### src/rtl/video_timing_pkg.sv
// Shared timing definitions for the video timing generator/detector pair.
// The detector's optional error counter is enabled by VIDEO_TIMING_DET_ERR_CNT_EN.
package video_timing_pkg;

  localparam int CNT_W = 12;
  localparam logic [CNT_W-1:0] CNT_MAX = '1;

  // 640x480 @ 800x525 geometry, common to generator and detector.
  localparam int VGA_HACT = 640;
  localparam int VGA_HFP  = 16;
  localparam int VGA_HSW  = 96;
  localparam int VGA_HBP  = 48;
  localparam int VGA_VACT = 480;
  localparam int VGA_VFP  = 10;
  localparam int VGA_VSW  = 2;
  localparam int VGA_VBP  = 33;
  localparam int VGA_HTOTAL = VGA_HACT + VGA_HFP + VGA_HSW + VGA_HBP;
  localparam int VGA_VTOTAL = VGA_VACT + VGA_VFP + VGA_VSW + VGA_VBP;

  typedef enum logic [1:0] {
    S_UNLOCK = 2'd0,
    S_SYNC   = 2'd1,
    S_LOCKED = 2'd2
  } state_e;

  function automatic logic [CNT_W-1:0] sat_inc(input logic [CNT_W-1:0] v);
    return (v == CNT_MAX) ? v : v + CNT_W'(1);
  endfunction

endpackage

### src/rtl/video_timing_det_sync_edge.sv
// sync_edge_det: registers one video control signal, normalises its polarity
// and flags transitions into (act_edge) and out of (inact_edge) the active level.
module sync_edge_det #(
  parameter logic POL = 1'b1
) (
  input  logic clk,
  input  logic rst_n,
  input  logic din,
  output logic lvl,
  output logic raw,
  output logic act_edge,
  output logic inact_edge
);

  logic q;
  logic lvl_d;

  // NOTE: non-blocking assignments so lvl_d takes the value lvl had before this edge.
  always_ff @(posedge clk or negedge rst_n) begin
    if (!rst_n) begin
      q     <= ~POL;
      lvl_d <= 1'b0;
    end else begin
      q     <= din;
      lvl_d <= lvl;
    end
  end

  assign lvl        = (q == POL);
  assign raw        = q;
  assign act_edge   = lvl & ~lvl_d;
  assign inact_edge = ~lvl & lvl_d;

endmodule

### src/rtl/video_timing_det.sv
// Receive-side video timing detector: recovers pixel coordinates, measures line and
// frame geometry, declares lock. VIDEO_TIMING_DET_ERR_CNT_EN builds the error counter.
module video_timing_det
  import video_timing_pkg::*;
#(
  parameter int unsigned EXP_HACT    = VGA_HACT,
  parameter int unsigned EXP_VACT    = VGA_VACT,
  parameter int unsigned LOCK_FRAMES = 2,
  parameter logic        HS_POL      = 1'b1,
  parameter logic        VS_POL      = 1'b1
) (
  input  logic             I_PCLK,
  input  logic             I_RST_N,
  input  logic [23:0]      I_PIX_DATA,
  input  logic             I_DE,
  input  logic             I_HSYNC,
  input  logic             I_VSYNC,
  output logic [23:0]      O_PIX_DATA,
  output logic             O_DE,
  output logic             O_HSYNC,
  output logic             O_VSYNC,
  output logic [CNT_W-1:0] O_X,
  output logic [CNT_W-1:0] O_Y,
  output logic             O_SOF,
  output logic             O_EOL,
  output logic [CNT_W-1:0] O_HACT,
  output logic [CNT_W-1:0] O_HTOTAL,
  output logic [CNT_W-1:0] O_VACT,
  output logic             O_LOCKED,
  output logic             O_ERR,
  output logic [15:0]      O_ERR_CNT
);

  localparam logic [CNT_W-1:0] EXP_HACT_C = CNT_W'(EXP_HACT);
  localparam logic [CNT_W-1:0] EXP_VACT_C = CNT_W'(EXP_VACT);
  localparam logic [3:0]       LOCK_LAST  = 4'(LOCK_FRAMES - 1);

  // Stage 1: registered inputs and edge strobes
  logic [23:0] pix_q;
  logic de_lvl, de_raw, de_rise, de_fall;
  logic hs_lvl, hs_raw, hs_rise, hs_fall;
  logic vs_lvl, vs_raw, vs_rise, vs_fall;

  always_ff @(posedge I_PCLK or negedge I_RST_N) begin
    if (!I_RST_N) pix_q <= '0;
    else          pix_q <= I_PIX_DATA;
  end

  sync_edge_det #(.POL(1'b1)) u_de (
    .clk(I_PCLK), .rst_n(I_RST_N), .din(I_DE),
    .lvl(de_lvl), .raw(de_raw), .act_edge(de_rise), .inact_edge(de_fall)
  );
  sync_edge_det #(.POL(HS_POL)) u_hs (
    .clk(I_PCLK), .rst_n(I_RST_N), .din(I_HSYNC),
    .lvl(hs_lvl), .raw(hs_raw), .act_edge(hs_rise), .inact_edge(hs_fall)
  );
  sync_edge_det #(.POL(VS_POL)) u_vs (
    .clk(I_PCLK), .rst_n(I_RST_N), .din(I_VSYNC),
    .lvl(vs_lvl), .raw(vs_raw), .act_edge(vs_rise), .inact_edge(vs_fall)
  );

  logic unused_edges;
  assign unused_edges = ^{de_raw, de_rise, hs_lvl, hs_fall, vs_fall};

  // Counters and error detection
  logic [CNT_W-1:0] h_cnt, x_cnt, y_cnt;
  logic [CNT_W-1:0] y_inc, vact_now;
  logic             err_any, err_now;

  always_comb begin
    y_inc    = sat_inc(y_cnt);
    // A line closing on the VS edge is counted before the frame closes.
    vact_now = de_fall ? y_inc : y_cnt;
    err_any  = (de_fall && (x_cnt != EXP_HACT_C))
            || (vs_rise && (vact_now != EXP_VACT_C))
            || (de_lvl && vs_lvl)
            || (de_lvl && (x_cnt == CNT_MAX))
            || (de_fall && (y_cnt == CNT_MAX));
    err_now  = err_any && (state != S_UNLOCK);
  end

  // Lock FSM
  state_e     state, next_state;
  logic [3:0] good_cnt, next_good;
  logic       frame_bad, next_frame_bad;

  always_ff @(posedge I_PCLK or negedge I_RST_N) begin
    if (!I_RST_N) begin
      state     <= S_UNLOCK;
      good_cnt  <= '0;
      frame_bad <= 1'b0;
    end else begin
      state     <= next_state;
      good_cnt  <= next_good;
      frame_bad <= next_frame_bad;
    end
  end

  // NOTE: every output of this block gets a default first, so no latches are inferred.
  always_comb begin
    next_state     = state;
    next_good      = good_cnt;
    next_frame_bad = vs_rise ? 1'b0 : (frame_bad | err_now);
    unique case (state)
      S_UNLOCK: begin
        if (vs_rise) begin
          next_state = S_SYNC;
          next_good  = '0;
        end
      end
      S_SYNC: begin
        if (err_now) begin
          next_good = '0;
        end else if (vs_rise && !frame_bad) begin
          next_good = good_cnt + 4'd1;
          if (good_cnt >= LOCK_LAST) next_state = S_LOCKED;
        end
      end
      S_LOCKED: begin
        if (err_now) begin
          next_state = S_SYNC;
          next_good  = '0;
        end
      end
      default: begin
        next_state = S_UNLOCK;
        next_good  = '0;
      end
    endcase
  end

  // Stage 2: counters, measurements and all registered outputs
  always_ff @(posedge I_PCLK or negedge I_RST_N) begin
    if (!I_RST_N) begin
      h_cnt      <= '0;
      x_cnt      <= '0;
      y_cnt      <= '0;
      O_PIX_DATA <= '0;
      O_DE       <= 1'b0;
      O_HSYNC    <= 1'b0;
      O_VSYNC    <= 1'b0;
      O_X        <= '0;
      O_Y        <= '0;
      O_SOF      <= 1'b0;
      O_EOL      <= 1'b0;
      O_HACT     <= '0;
      O_HTOTAL   <= '0;
      O_VACT     <= '0;
      O_LOCKED   <= 1'b0;
      O_ERR      <= 1'b0;
    end else begin
      if (hs_rise) begin
        h_cnt    <= '0;
        O_HTOTAL <= sat_inc(h_cnt);
      end else begin
        h_cnt <= sat_inc(h_cnt);
      end

      if (de_lvl)       x_cnt <= sat_inc(x_cnt);
      else if (de_fall) x_cnt <= '0;
      if (de_fall)      O_HACT <= x_cnt;

      if (vs_rise) begin
        O_VACT <= vact_now;
        y_cnt  <= '0;
      end else if (de_fall) begin
        y_cnt <= y_inc;
      end

      O_PIX_DATA <= pix_q;
      O_DE       <= de_lvl;
      O_HSYNC    <= hs_raw;
      O_VSYNC    <= vs_raw;
      O_X        <= de_lvl ? x_cnt : '0;
      O_Y        <= de_lvl ? y_cnt : '0;
      O_SOF      <= de_lvl && (x_cnt == '0) && (y_cnt == '0);
      O_EOL      <= de_fall;
      O_ERR      <= err_now;
      O_LOCKED   <= (next_state == S_LOCKED);
    end
  end

`ifdef VIDEO_TIMING_DET_ERR_CNT_EN
  logic [15:0] err_cnt;

  always_ff @(posedge I_PCLK or negedge I_RST_N) begin
    if (!I_RST_N)                          err_cnt <= '0;
    else if (err_now && err_cnt != 16'hFFFF) err_cnt <= err_cnt + 16'd1;
  end

  assign O_ERR_CNT = err_cnt;
`else
  assign O_ERR_CNT = 16'h0;
`endif

endmodule

### config.mk
export PLATFORM = asap7
export DESIGN_NAME = video_timing_det
export DESIGN_NICKNAME = d
export VERILOG_FILES = /design/src/rtl/video_timing_pkg.sv /design/src/rtl/video_timing_det_sync_edge.sv /design/src/rtl/video_timing_det.sv
export SDC_FILE = /design/constraint.sdc
export NUM_CORES = 1
export LEC_CHECK = 0
export ABC_AREA = 1
export BUFFER_PORTS_ARGS = -buffer_cell BUFx4_ASAP7_75t_R
export CAP_MARGIN = 20
export CORE_UTILIZATION = 48
export CORNER = BC
export DETAILED_ROUTE_END_ITERATION = 7
export PLACE_DENSITY_LB_ADDON = 0.08
export SLEW_MARGIN = 20
export SYNTH_ARGS = -nofsm -noshare
export SYNTH_HDL_FRONTEND = slang
export SYNTH_SLANG_ARGS = --single-unit
### constraint.sdc
# times in ps, capacitances in fF
create_clock -name I_PCLK -period 252 [get_ports I_PCLK]
set_input_delay 50.4 -clock I_PCLK [delete_from_list [all_inputs] [get_ports I_PCLK]]
set_output_delay 50.4 -clock I_PCLK [all_outputs]
set_load 3 [all_outputs]
Yosys cells after proc, flatten, opt, wreduce, memory -nomap -nowiden:

Index checks and enable logic that the tools add are counted.

* register bits after elaboration: 161
* word-level logic and storage cells: 90

* add/subtract/negate cells: 4
* $lt $le $gt $ge: 1
* eq/ne operators: 12
* muxes and demuxes: 22
* bitwise gates (word level): 7
* reductions and logical operators: 21

Operators with widths (number)
* 12-bit 2-to-1 mux: 10
* 12-bit by 1-bit adder with 12-bit output (second input constant): 3
* 12-bit == test (second input constant): 3
* 12-bit logical NOT: 2
* 4-bit 2-to-1 mux: 4
* 12-bit by 10-bit inequality test with 1-bit output (second input constant): 1
* 12-bit by 9-bit inequality test with 1-bit output (second input constant): 1
* 4-bit case mux with 3 select lines: 1
* 2-bit 2-to-1 mux: 5
* 1-bit logical AND: 9
* 2-bit inequality test (second input constant): 3
* 2-bit case mux with 3 select lines: 1
* 4-bit by 1-bit adder with 4-bit output (second input constant): 1
* 2-bit == test (second input constant): 2
* 4-bit by 1-bit >= comparator with 1-bit output (second input constant): 1
* 1-bit logical OR: 4
* 2-bit nonzero test: 2
* 1-bit bitwise AND: 3
* 3-bit inequality test (second input constant): 1
* 1-bit inverter: 3
* 3-bit AND reduction: 1
* 2-bit by 1-bit == test with 1-bit output (second input constant): 1
* 2-bit logical NOT: 1
* 2-bit AND reduction: 1
* other kinds (3): 3

Depth between registers and ports, before layout:

Gate-level depths: netlist (run 1).

* depth in word-level cells: 13
* gate-level depth with buffers: 16
* gate-level depth less buffers: 15

By module:

From an unflattened synthesis (run 1), not the netlist that was laid out.

* cells, all modules: 721
* area, all modules: 107.644 um^2

Modules (own cells, without submodules)
* video_timing_det: times used 1, cells an instance 697, area an instance 103.882 um^2, sequential area each 59.516 um^2
* sync_edge_det: times used 3, cells an instance 8, area an instance 1.254 um^2, sequential area each 0.758 um^2

Worst setup path before layout (run 1):

OpenSTA, ideal clock, no wires.

* path kind: reg2reg
* start: register y_cnt[1]
* end: register good_cnt[0]
* data arrival time: 275.5 ps
* path slack: -38.5 ps
* cell stages (with the launch flop): 14
* clock period less this slack: 290.5 ps
* cells stage by stage: DFFASRHQNx1 NOR2x2 NAND2x2 NOR2x2 AOI21x1 XOR2x1 NAND2x2 NOR2x2 NAND3x1 AOI21x1 AOI21x1 INVx3 OAI21x1 NAND2x2

* longest elaborated chain between the ends: 12
* elaborated cells between the ends (all ways): 17

Ends and longest elaborated chain
* start, declared: line video_timing_det.sv:66 `logic [CNT_W-1:0] h_cnt, x_cnt, y_cnt;`
* start signal, assigned: line video_timing_det.sv:167 `y_cnt <= y_inc;`
* 12-bit by 1-bit adder with 12-bit output / 12-bit == test (equally long branches): line video_timing_pkg.sv:27, video_timing_det.sv:78
* 12-bit 2-to-1 mux: line video_timing_pkg.sv:27 `return (v == CNT_MAX) ? v : v + CNT_W'(1);`
* 12-bit 2-to-1 mux
* 12-bit by 9-bit inequality test with 1-bit output: line video_timing_det.sv:75 `|| (vs_rise && (vact_now != EXP_VACT_C))`
* 1-bit logical AND: line video_timing_det.sv:75
* 1-bit logical OR: line video_timing_det.sv:75
* 1-bit logical OR: line video_timing_det.sv:76 `|| (de_lvl && vs_lvl)`
* 1-bit logical OR: line video_timing_det.sv:77 `|| (de_lvl && (x_cnt == CNT_MAX))`
* 1-bit logical OR *: line video_timing_det.sv:78 `|| (de_fall && (y_cnt == CNT_MAX));`
* 1-bit logical AND *: line video_timing_det.sv:79 `err_now = err_any && (state != S_UNLOCK);`
* 3-bit inequality test (no source line) (tied with other cells)
* 3-bit AND reduction (no source line) / 4-bit case mux with 3 select lines (equally long branches)
* end signal, assigned: line video_timing_det.sv:94 `good_cnt <= next_good;`
* end, declared: line video_timing_det.sv:84 `logic [3:0] good_cnt, next_good;`

Every way passes the cells marked *; elsewhere a longest branch is shown, timed or not.
A chain may end at the register's enable or synchronous reset.

Final worst setup path (run 1):

* start: register u_de.q, in the netlist u_de.lvl
* end: register good_cnt[3]

* longest elaborated chain between the ends: 12
* elaborated cells between the ends (all ways): 19

Ends and longest elaborated chain
* start, declared: line video_timing_det_sync_edge.sv:15 `logic q;`
* start signal, assigned: line video_timing_det_sync_edge.sv:21 `q <= ~POL;`
* start signal, assigned: line video_timing_det_sync_edge.sv:24 `q <= din;`
* 1-bit inverter: line video_timing_det_sync_edge.sv:32 `assign inact_edge = ~lvl & lvl_d;`
* 1-bit bitwise AND: line video_timing_det_sync_edge.sv:32
* 12-bit 2-to-1 mux
* 12-bit by 9-bit inequality test with 1-bit output: line video_timing_det.sv:75
* 1-bit logical AND: line video_timing_det.sv:75
* 1-bit logical OR: line video_timing_det.sv:75
* 1-bit logical OR: line video_timing_det.sv:76
* 1-bit logical OR: line video_timing_det.sv:77
* 1-bit logical OR *: line video_timing_det.sv:78
* 1-bit logical AND *: line video_timing_det.sv:79
* 3-bit inequality test (no source line) (tied with other cells)
* 3-bit AND reduction (no source line) / 4-bit case mux with 3 select lines (equally long branches)

Marks and branches as above.

==> results.yml, run 1 <==
floorplanning:
  initial_utilization_pct: 48.6
  floorplan.die_area_um2: 279
  die_y_um: 16.7
  die_w_um: 16.7
  ios: 136
  core_area_um2: 213
  num_rows: 54
timing:
  min_period_ps: 271
  setup_ws_ps: -19.0
  fin_hold_ws_ps: -0.258
  relSlewSlack_pct: 49.5
  fmax_mhz: 3690
  worstMarginPinSlew_ps: 162
  drv_slew: 0
  min_period_over_period_pct: 108
  setup_viol: 7
  finClkSkew_ps: 4.43
  hold_viol_final: 1
  rsz0062_at_grt: "true"
logic_synthesis:
  synth_area_leaders: "DFFASRHQNx1, NOR2x1, INVx1, AO21x1, AOI21x1"
  seq_area_frac_synth_pct: 58.5
  synthDistinctLibCells: 34
  ys.flop_type: "DFFASRHQNx1"
  synth_area_um2: 104
  yosysTopAreaCellShare_pct: 58.5
  avgSynthCellArea_um2: 0.153
  yosys.area.top_type: "DFFASRHQNx1"
  synthCells: 678
  ys_ff_latch: 160
  async_flop_share_pct: 100
  ys_warn_count: 1
finish:
  finalNetCount: 1107
  final_cells: 1199
  multi_input_area_um2: 33.3
  design_area_um2: 141
  final_common_cell: "INVx1"
  fill_cells: 1132
  layout_common_cells: "INVx1, DFFASRHQNx1, TIEHIx1, BUFx4, NOR2x1"
  regArea_um2: 60.7
  diodes: 0
  drive_above_1_share_pct: 31.8
  area_growth_pct: 36.2
route:
  final_antenna_net_count: 0
  viasPerCell: 5.48
  drt_wl_total_um: 1800
  drc: 0
  drt_first_pass_iters: 4
  vias: 6568
  first_iter_violations: 63
  wire_per_inst_um: 1.50
setup_path:
  cp_max_fo: 5
  criticalPathCategory: "reg2reg"
  start_kind: "flop"
  critPathCaptureType: "flop"
  arrival_ps: 318
  cp.required_ps: 299
cts:
  clock_latency_ps: 63
  clkSlewWorstSetupHoldPaths_ps: 14
  root_buffer: "BUFx4"
  cts_tree: "built"
  cts.sinks: 160
  htreeDepth: 4
  cts_buffer_depth: 2
  numCtsBuffers: 17
place:
  gp_congestion: 0.576
  dpl_cell_area_um2: 131
  dp_worst_setup_slack_ps: -21.6
  port_buffers: 119
  dp_cells: 1121
  dp.final_hpwl_um: 1360
global_routing:
  grt_pass1_wl_um: 2980
  m4_usage_pct: 2.62
  first_global_vias: 6363
  grt_use_total_pct: 8.15
  grt.busiest_layer: "M2"
  grt_use_m2_pct: 18.9
  grt.m3_usage_pct: 16.3
  grt_start_max_net_pins: 53
  overflow: 0
power_and_ir_drop:
  p_leak_uw: 0.0702
  power.density_nw_per_um2: 15200
  vdd_drop_max_uv: 5690
outcome:
  outcome: "complete, but fails checks"
  violations: "hold timing, setup timing"
flow_run:
  cap_violations: 0
hold_path:
  min_path_type: "in2async"
[synth_stat cells (3+ instances only)]
cell type	instances
INVx1	164
DFFASRHQNx1	160
NOR2x1	119
AO21x1	42
BUFx2	29
AND2x2	22
AOI21x1	21
NAND2x1	20
OAI21x1	12
NAND3x1	11
AND4x1	9
OA21x2	9
AND3x1	8
XOR2x2	8
NAND2x2	7
NOR2x2	7
XNOR2x2	4
NAND3x2	3
NOR3x1	3
OR4x1	3
[worst max-delay path, cell delays in order (launching register included)]
cell and delay (ps):
DFFASRHQNx1 39, BUFx3 19, INVx8 6, NOR2x2 9
BUFx6f 19, NAND3x2 17, NOR2x1 14, XOR2x2 27
NOR2x1 14, NAND3x1 17, AOI21x1 18, AOI21x1 15
BUFx6f 18, NAND3x1 12, NAND2x2 9
[registers in the layout (all words and copies together) (netlist names), 4 cells and up]
name	cells
pix_q	24
O_X	12
O_HTOTAL	12
h_cnt	12
O_PIX_DATA	24
x_cnt	12
O_Y	12
O_VACT	12
y_cnt	12
good_cnt	4
O_HACT	12
[per-layer routing]
metal | share of wire [%] | routed length (µm)
M6 | 0 | 0
M7 | 0 | 0
M5 | 3.6 | 65
M4 | 6.9 | 124
M3 | 49 | 884
M2 | 40 | 721
[kinds of logic after synthesis]
| logic type | after synthesis | share of synthesized area, % |
|---|---|---|
| compound gates | 90 | 8.88 |
| xor+xnor | 13 | 2.03 |
| buf+inv | 199 | 9.85 |
| flops | 160 | 58.5 |
| other cells | 2 | 0.0844 |
| simple gates | 214 | 20.6 |
[area by class of cell]
| class | instances | area share, % |
|---|---|---|
| Tap cell | 108 | 2.23 |
| Tie cell | 176 | 5.45 |
| Sequential cell | 160 | 43.0 |
| Timing Repair Buffer | 239 | 16.0 |
| Clock inverter | 13 | 1.68 |
| Clock buffer | 19 | 2.68 |
| Inverter | 167 | 5.33 |
| Multi-Input combinational cell | 317 | 23.6 |
[where the power goes]
part           total (µW)  leakage [µW]  switching (µW)  internal, µW
combinational         492        0.0480             272           220
clock                 878       0.00469             419           460
sequential            781        0.0174            38.0           743
total                2150        0.0702             729          1420
[repair_timing]
item | in CTS | in global routing
hold buffers | 27 | 9
pin swaps | 8 | 18
endpoints found under the setup margin | 8 | 21
setup buffers | 2 | 8
hold endpoints to repair | 27 | 9
cloned | 0 | 0
resized for setup | 7 | 6
[per-stage QoR]
| step | utilization (%) | total power, µW | TNS [ps] |
|---|---|---|---|
| floorplan | - | 1110 | -186 |
| global placement | 61.4 | 1260 | -91.5 |
| detailed placement | 61.4 | 1260 | -108 |
| CTS | 65.4 | 2160 | -92.3 |
| global route | 66.2 | 2220 | -190 |
| finish | 66.2 | 2150 | -97.8 |
[final timing paths]
check / endpoint / slack, ps / startpoint / cells after the start
setup reg to reg: good_cnt[3]$_DFFE_PN0P_ / -19 / u_de.lvl$_DFF_PN0_ / 14
setup / recovery: good_cnt[3]$_DFFE_PN0P_ / -19 / u_de.lvl$_DFF_PN0_ / 14
hold reg to reg: O_PIX_DATA[6]$_DFF_PN0_ / 28 / pix_q[6]$_DFF_PN0_ / 1
hold / removal: pix_q[3]$_DFF_PN0_ / -0.3 / I_RST_N / 1
min in group I_PCLK: pix_q[23]$_DFF_PN0_ / 3 / I_PIX_DATA[23] / 2
max in group asynchronous: x_cnt[7]$_DFFE_PN0P_ / 156 / I_RST_N / 2
Power figures use the tool's default switching activity.
==> inputs of run 2 (changes only) <==
- SYNTH_HIERARCHICAL: unset -> 1
- SYNTH_MINIMUM_KEEP_SIZE: unset -> 0
==> run 2 against run 1 <==
Compared with the run above: the run ends with setup timing unresolved; cell area up 2.9%; combinational power about the same; sequential share of layout area shrank 0.43 points; largest cell class unchanged; largest power group unchanged.
==> results.yml, run 2 <==
floorplanning:
  die_y_um: 16.9
  num_rows: 55
  die_w_um: 16.9
  ios: 136
  floorplan.die_area_um2: 287
  core_area_um2: 221
  initial_utilization_pct: 48.4
cts:
  numCtsBuffers: 17
  cts_tree: "built"
  root_buffer: "BUFx4"
  htreeDepth: 4
  clkSlewWorstSetupHoldPaths_ps: 15
  cts_buffer_depth: 2
  cts.sinks: 163
  clock_latency_ps: 64
global_routing:
  grt.busiest_layer: "M2"
  grt_start_max_net_pins: 47
  first_global_vias: 6248
  grt_use_total_pct: 8.03
  grt.m3_usage_pct: 15.5
  grt_use_m2_pct: 19.4
  m4_usage_pct: 2.54
  overflow: 0
  grt_pass1_wl_um: 2980
logic_synthesis:
  avgSynthCellArea_um2: 0.150
  synth_area_um2: 107
  synthCells: 716
  ys_warn_count: 35
setup_path:
  r2r_slack_ps: -24
  arrival_ps: 324
  r2r-end: "good_cnt[2]$_DFFE_PN0P_"
  r2r-start: "u_de/lvl$_DFF_PN0_"
  critPathCaptureType: "flop"
  criticalPathCategory: "reg2reg"
  reg2regPathDepth: 16
  startpoint: "u_de/lvl$_DFF_PN0_"
  cp_max_fo: 4
  start_kind: "flop"
  cp.required_ps: 299
route:
  drt_first_pass_iters: 3
  first_iter_violations: 133
  drt_wl_total_um: 1840
  viasPerCell: 5.49
  final_antenna_net_count: 0
  drc: 0
  wire_per_inst_um: 1.48
  vias: 6831
hold_path:
  min_path_type: "in2reg"
  worstHoldEndpoint: "pix_q[2]$_DFF_PN0_"
  whs_path_depth: 2
  worstHoldStart: "I_PIX_DATA[2]"
timing:
  hold_viol_final: 0
  finClkSkew_ps: 4.90
  fin_hold_ws_ps: 4.03
  min_period_over_period_pct: 110
  fmax_mhz: 3620
  rsz0062_at_grt: "true"
  worstMarginPinSlew_ps: 109
  setup_tns_ps: -142
  drv_slew: 0
  relSlewSlack_pct: 65.8
  min_period_ps: 276
  setup_viol: 8
  setup_ws_ps: -24.1
outcome:
  outcome: "complete, but fails checks"
  violations: "setup timing"
finish:
  diodes: 0
  drive_above_1_share_pct: 31.9
  top_regs: "O_PIX_DATA x24, pix_q x24"
  layout_common_cells: "INVx1, DFFASRHQNx1, TIEHIx1, BUFx4, NOR2x1"
  final_cells: 1244
  fill_cells: 1213
  area_growth_pct: 35.6
  finalNetCount: 1150
  final_core_util_pct: 65.6
  final_common_cell: "INVx1"
power_and_ir_drop:
  vdd_drop_max_uv: 4570
  power.density_nw_per_um2: 14800
  p_leak_uw: 0.0723
place:
  dp_cells: 1149
  gp_congestion: 0.533
  port_buffers: 119
  dp.final_hpwl_um: 1380
flow_run:
  cap_violations: 0
==> run 2: worst max-delay path by stage <==
stage                                         end  cells after the start
after floorplan           good_cnt[0]$_DFFE_PN0P_                     17
after global placement    good_cnt[0]$_DFFE_PN0P_                     16
after detailed placement  good_cnt[0]$_DFFE_PN0P_                     16
after CTS                 good_cnt[0]$_DFFE_PN0P_                     16
after global routing      good_cnt[3]$_DFFE_PN0P_                     16
final                     good_cnt[2]$_DFFE_PN0P_                     16
==> run 2: timing repair <==
action	4_1_cts	5_1_grt
hold buffers	28	17
setup buffers	5	13
endpoints found under the hold margin	30	17
pin swaps	12	16
setup endpoints to repair	24	22
resized for setup	2	8
==> run 2: report_power, final <==
| part | total [µW] | internal, µW | switching, µW |
|---|---|---|---|
| Combinational | 490 | 217 | 273 |
| Clock | 862 | 442 | 420 |
| Sequential | 796 | 755 | 41.1 |
==> run 2: through the flow <==
stage          setup WS [ps]  total power [µW]  area [µm²]
2_1_floorplan          -24.8              1130         115
3_3_place_gp           -20.8              1270         134
3_5_place_dp           -25.5              1270         134
4_1_cts                -23.5              2150         142
5_1_grt                -35.2              2220         145
6_report               -24.1              2150         145
==> run 2: critical path: stages (launching register included) <==
cell	delay, ps
DFFASRHQNx1	49
INVx4	9
NOR2x2	15
INVx6	9
NOR2x2	8
NAND2x2	13
NOR2x2	14
XOR2x2	24
NOR2x2	11
NOR2x1	10
NAND2x1	11
NOR2x1	10
AOI21x1	13
NOR2x2	16
AOI21x1	24
NAND3x1	11
NAND2x1	9
==> run 2: routing by layer <==
| metal | up-vias | wire, µm |
|---|---|---|
| M1 | 2715 | - |
| M2 | 3721 | 728 |
| M3 | 313 | 900 |
| M4 | 82 | 147 |
| M5 | 0 | 65 |
| M6 | 0 | 0 |
| M7 | - | 0 |
==> run 2: cell type report <==
class,count,area (µm²),share of cell area (%)
Sequential cell,163,61.8,42.5
Multi-Input combinational cell,334,35.1,24.1
Timing Repair Buffer,251,23.6,16.2
Inverter,175,7.96,5.48
Tie cell,179,7.83,5.39
Clock buffer,18,3.60,2.48
Tap cell,110,3.21,2.21
Clock inverter,14,2.23,1.54
==> inputs of run 3 (changes only) <==
==> constraint.sdc (replaced) <==
# times in ps, capacitances in fF
create_clock -name I_PCLK -period 252 [get_ports I_PCLK]
set_input_delay 12.6 -clock I_PCLK [delete_from_list [all_inputs] [get_ports I_PCLK]]
set_output_delay 12.6 -clock I_PCLK [all_outputs]
set_load 0.5 [all_outputs]
==> run 3 against run 2 <==
Compared with the run above: the flow still finishes with violations (setup timing); global-route usage increased by 0.49 points; sequential cell count unchanged; combinational power decreased by 3%; utilization increased by 2.3 points; total power decreased by 1.3%; final cell count increased by 6.3%; via count increased by 4.5%; count of clock-buffer cells in the layout unchanged; setup slack improved by 2.9 ps; fmax increased by 1.0%; sequential power about the same; critical path type unchanged.
==> results.yml, run 3 (same netlist as run 2, synthesis figures left out) <==
floorplanning:
  die_w_um: 16.9
  initial_utilization_pct: 48.4
  ios: 136
  core_area_um2: 221
  floorplan.die_area_um2: 287
  die_y_um: 16.9
  num_rows: 55
setup_path:
  r2r-start: "u_de/lvl$_DFF_PN0_"
  path_common_cell: "NOR2x2"
  endpoint: "good_cnt[1]$_DFFE_PN0P_"
  path_depth: 16
  startpoint: "u_de/lvl$_DFF_PN0_"
  arrival_ps: 321
  r2r_slack_ps: -21
  critPathBufInv: 2
  critical_path.top_delay_family: "simple AND/OR/NAND/NOR gates"
  cp.required_ps: 300
  start_kind: "flop"
  slowest_stage: "DFFASRHQNx1"
  cp_max_fo: 7
  critPathCaptureType: "flop"
  reg2regPathDepth: 16
  path_cells: "INVx4, NOR2x2, INVx6, NOR2x2, NAND2x2, NOR2x2, XOR2x2, NOR2x2, NOR2x1, NAND2x1, NOR2x1, AOI21x1, NOR2x2, AOI21x1, NAND3x1, NAND2x1"
  critPathMaxStageDelay_ps: 48
  criticalPathCategory: "reg2reg"
  r2r-end: "good_cnt[1]$_DFFE_PN0P_"
finish:
  top_regs: "O_PIX_DATA x24, pix_q x24"
  layout_common_cells: "INVx1, DFFASRHQNx1, TIEHIx1, BUFx2"
  area_growth_pct: 40.3
  drive_above_1_share_pct: 35.7
  fill_cells: 1189
  diodes: 0
  finalNetCount: 1228
  final_common_cell: "INVx1"
place:
  gp_congestion: 0.533
  dp.final_hpwl_um: 1370
  port_buffers: 119
timing:
  hold_viol_final: 0
  finClkSkew_ps: 5.13
  worstMarginPinSlew_ps: 218
  relSlewSlack_pct: 32.0
  drv_slew: 0
  setup_ws_ps: -21.2
  fin_hold_ws_ps: 1.83
  rsz0062_at_grt: "true"
  min_period_over_period_pct: 108
  fmax_mhz: 3660
  setup_viol: 8
  min_period_ps: 273
cts:
  clkSlewWorstSetupHoldPaths_ps: 14
  numCtsBuffers: 17
  root_buffer: "BUFx4"
  clock_latency_ps: 64
  cts.sinks: 163
  htreeDepth: 4
  cts_tree: "built"
  cts_buffer_depth: 2
route:
  drt_wl_total_um: 1920
  wire_per_inst_um: 1.45
  wl_m2_um: 720
  drc: 0
  m4_length_um: 168
  drt_first_pass_iters: 4
  first_iter_violations: 97
  viasPerCell: 5.40
  vias: 7137
  wl_m3_um: 971
  final_antenna_net_count: 0
global_routing:
  first_global_vias: 6818
  overflow: 0
  grt_start_max_net_pins: 62
  grt_use_total_pct: 8.52
  grt_pass1_wl_um: 3180
power_and_ir_drop:
  combPwrFrac_pct: 22.5
  seqPwrFrac_pct: 37.5
  p_leak_uw: 0.0747
  switching_share_pct: 32.9
  vdd_drop_max_uv: 4990
  power_uw: 2120
  power.density_nw_per_um2: 14100
  clock_power_share_pct: 40.1
  internal_power_uw: 1420
  p_switching_uw: 698
outcome:
  outcome: "complete, but fails checks"
  violations: "setup timing"
hold_path:
  min_path_type: "in2reg"
flow_run:
  cap_violations: 0
run 3: timing repair:
| item | in CTS | in global routing |
|---|---|---|
| hold buffers | 125 | 1 |
| setup buffers | 5 | 10 |
| gates resized for setup | 1 | 2 |
| endpoints found under the setup margin | 11 | 23 |
| endpoints found under the hold margin | 88 | 1 |
| pin swaps | 15 | 9 |
run 3: final cells by class:
class	instances	area [µm²]	area share, %
Inverter	175	7.96	5.30
Timing Repair Buffer	329	29.0	19.3
Tie cell	179	7.83	5.21
Clock inverter	14	2.43	1.62
Tap cell	110	3.21	2.13
Sequential cell	163	61.8	41.1
Multi-Input combinational cell	334	34.5	23.0
Clock buffer	18	3.54	2.36
run 3: per-stage QoR:
stage          instance area [µm²]  utilization (%)  worst slack [ps]  std cells  setup TNS (ps)
2_1_floorplan                  115                -             -24.8        890            -121
3_3_place_gp                   134             60.4             -20.9       1149            -102
3_5_place_dp                   134             60.4             -22.7       1149            -116
4_1_cts                        149             67.4             -20.7       1311            -117
5_1_grt                        150             67.9             -33.7       1322            -223
6_report                       150             67.9             -21.2       1322            -124
run 3: worst min path at each step:
stage	from	to	slack, ps	cells after the start
after floorplan	I_RST_N	O_DE$_DFF_PN0_	-4	0
after global placement	I_PIX_DATA[15]	pix_q[15]$_DFF_PN0_	19	1
after detailed placement	I_PIX_DATA[10]	pix_q[10]$_DFF_PN0_	19	1
after CTS	I_PIX_DATA[3]	pix_q[3]$_DFF_PN0_	0.06	5
after global routing	I_PIX_DATA[11]	pix_q[11]$_DFF_PN0_	0.1	5
final	I_PIX_DATA[11]	pix_q[11]$_DFF_PN0_	2	5
run 3: routing by layer:
metal	track usage, %	part of all wire [%]
M2	20.0	37
M3	17.2	50
M4	2.58	8.7
M5	2.22	3.2
M6	0	0
M7	0	0
run 3: tightest hold or removal path, stage by stage:
cell and delay, ps:
BUFx2 10, BUFx2 12, BUFx2 12, BUFx4 17, BUFx2 13
run 3: power by group through the flow:
stage	clock network, µW	logic (µW)	registers [µW]
global placement	0	425	810
CTS	862	473	795
floorplan	0	286	809
finish	850	476	795
global route	888	502	798
detailed placement	0	427	810
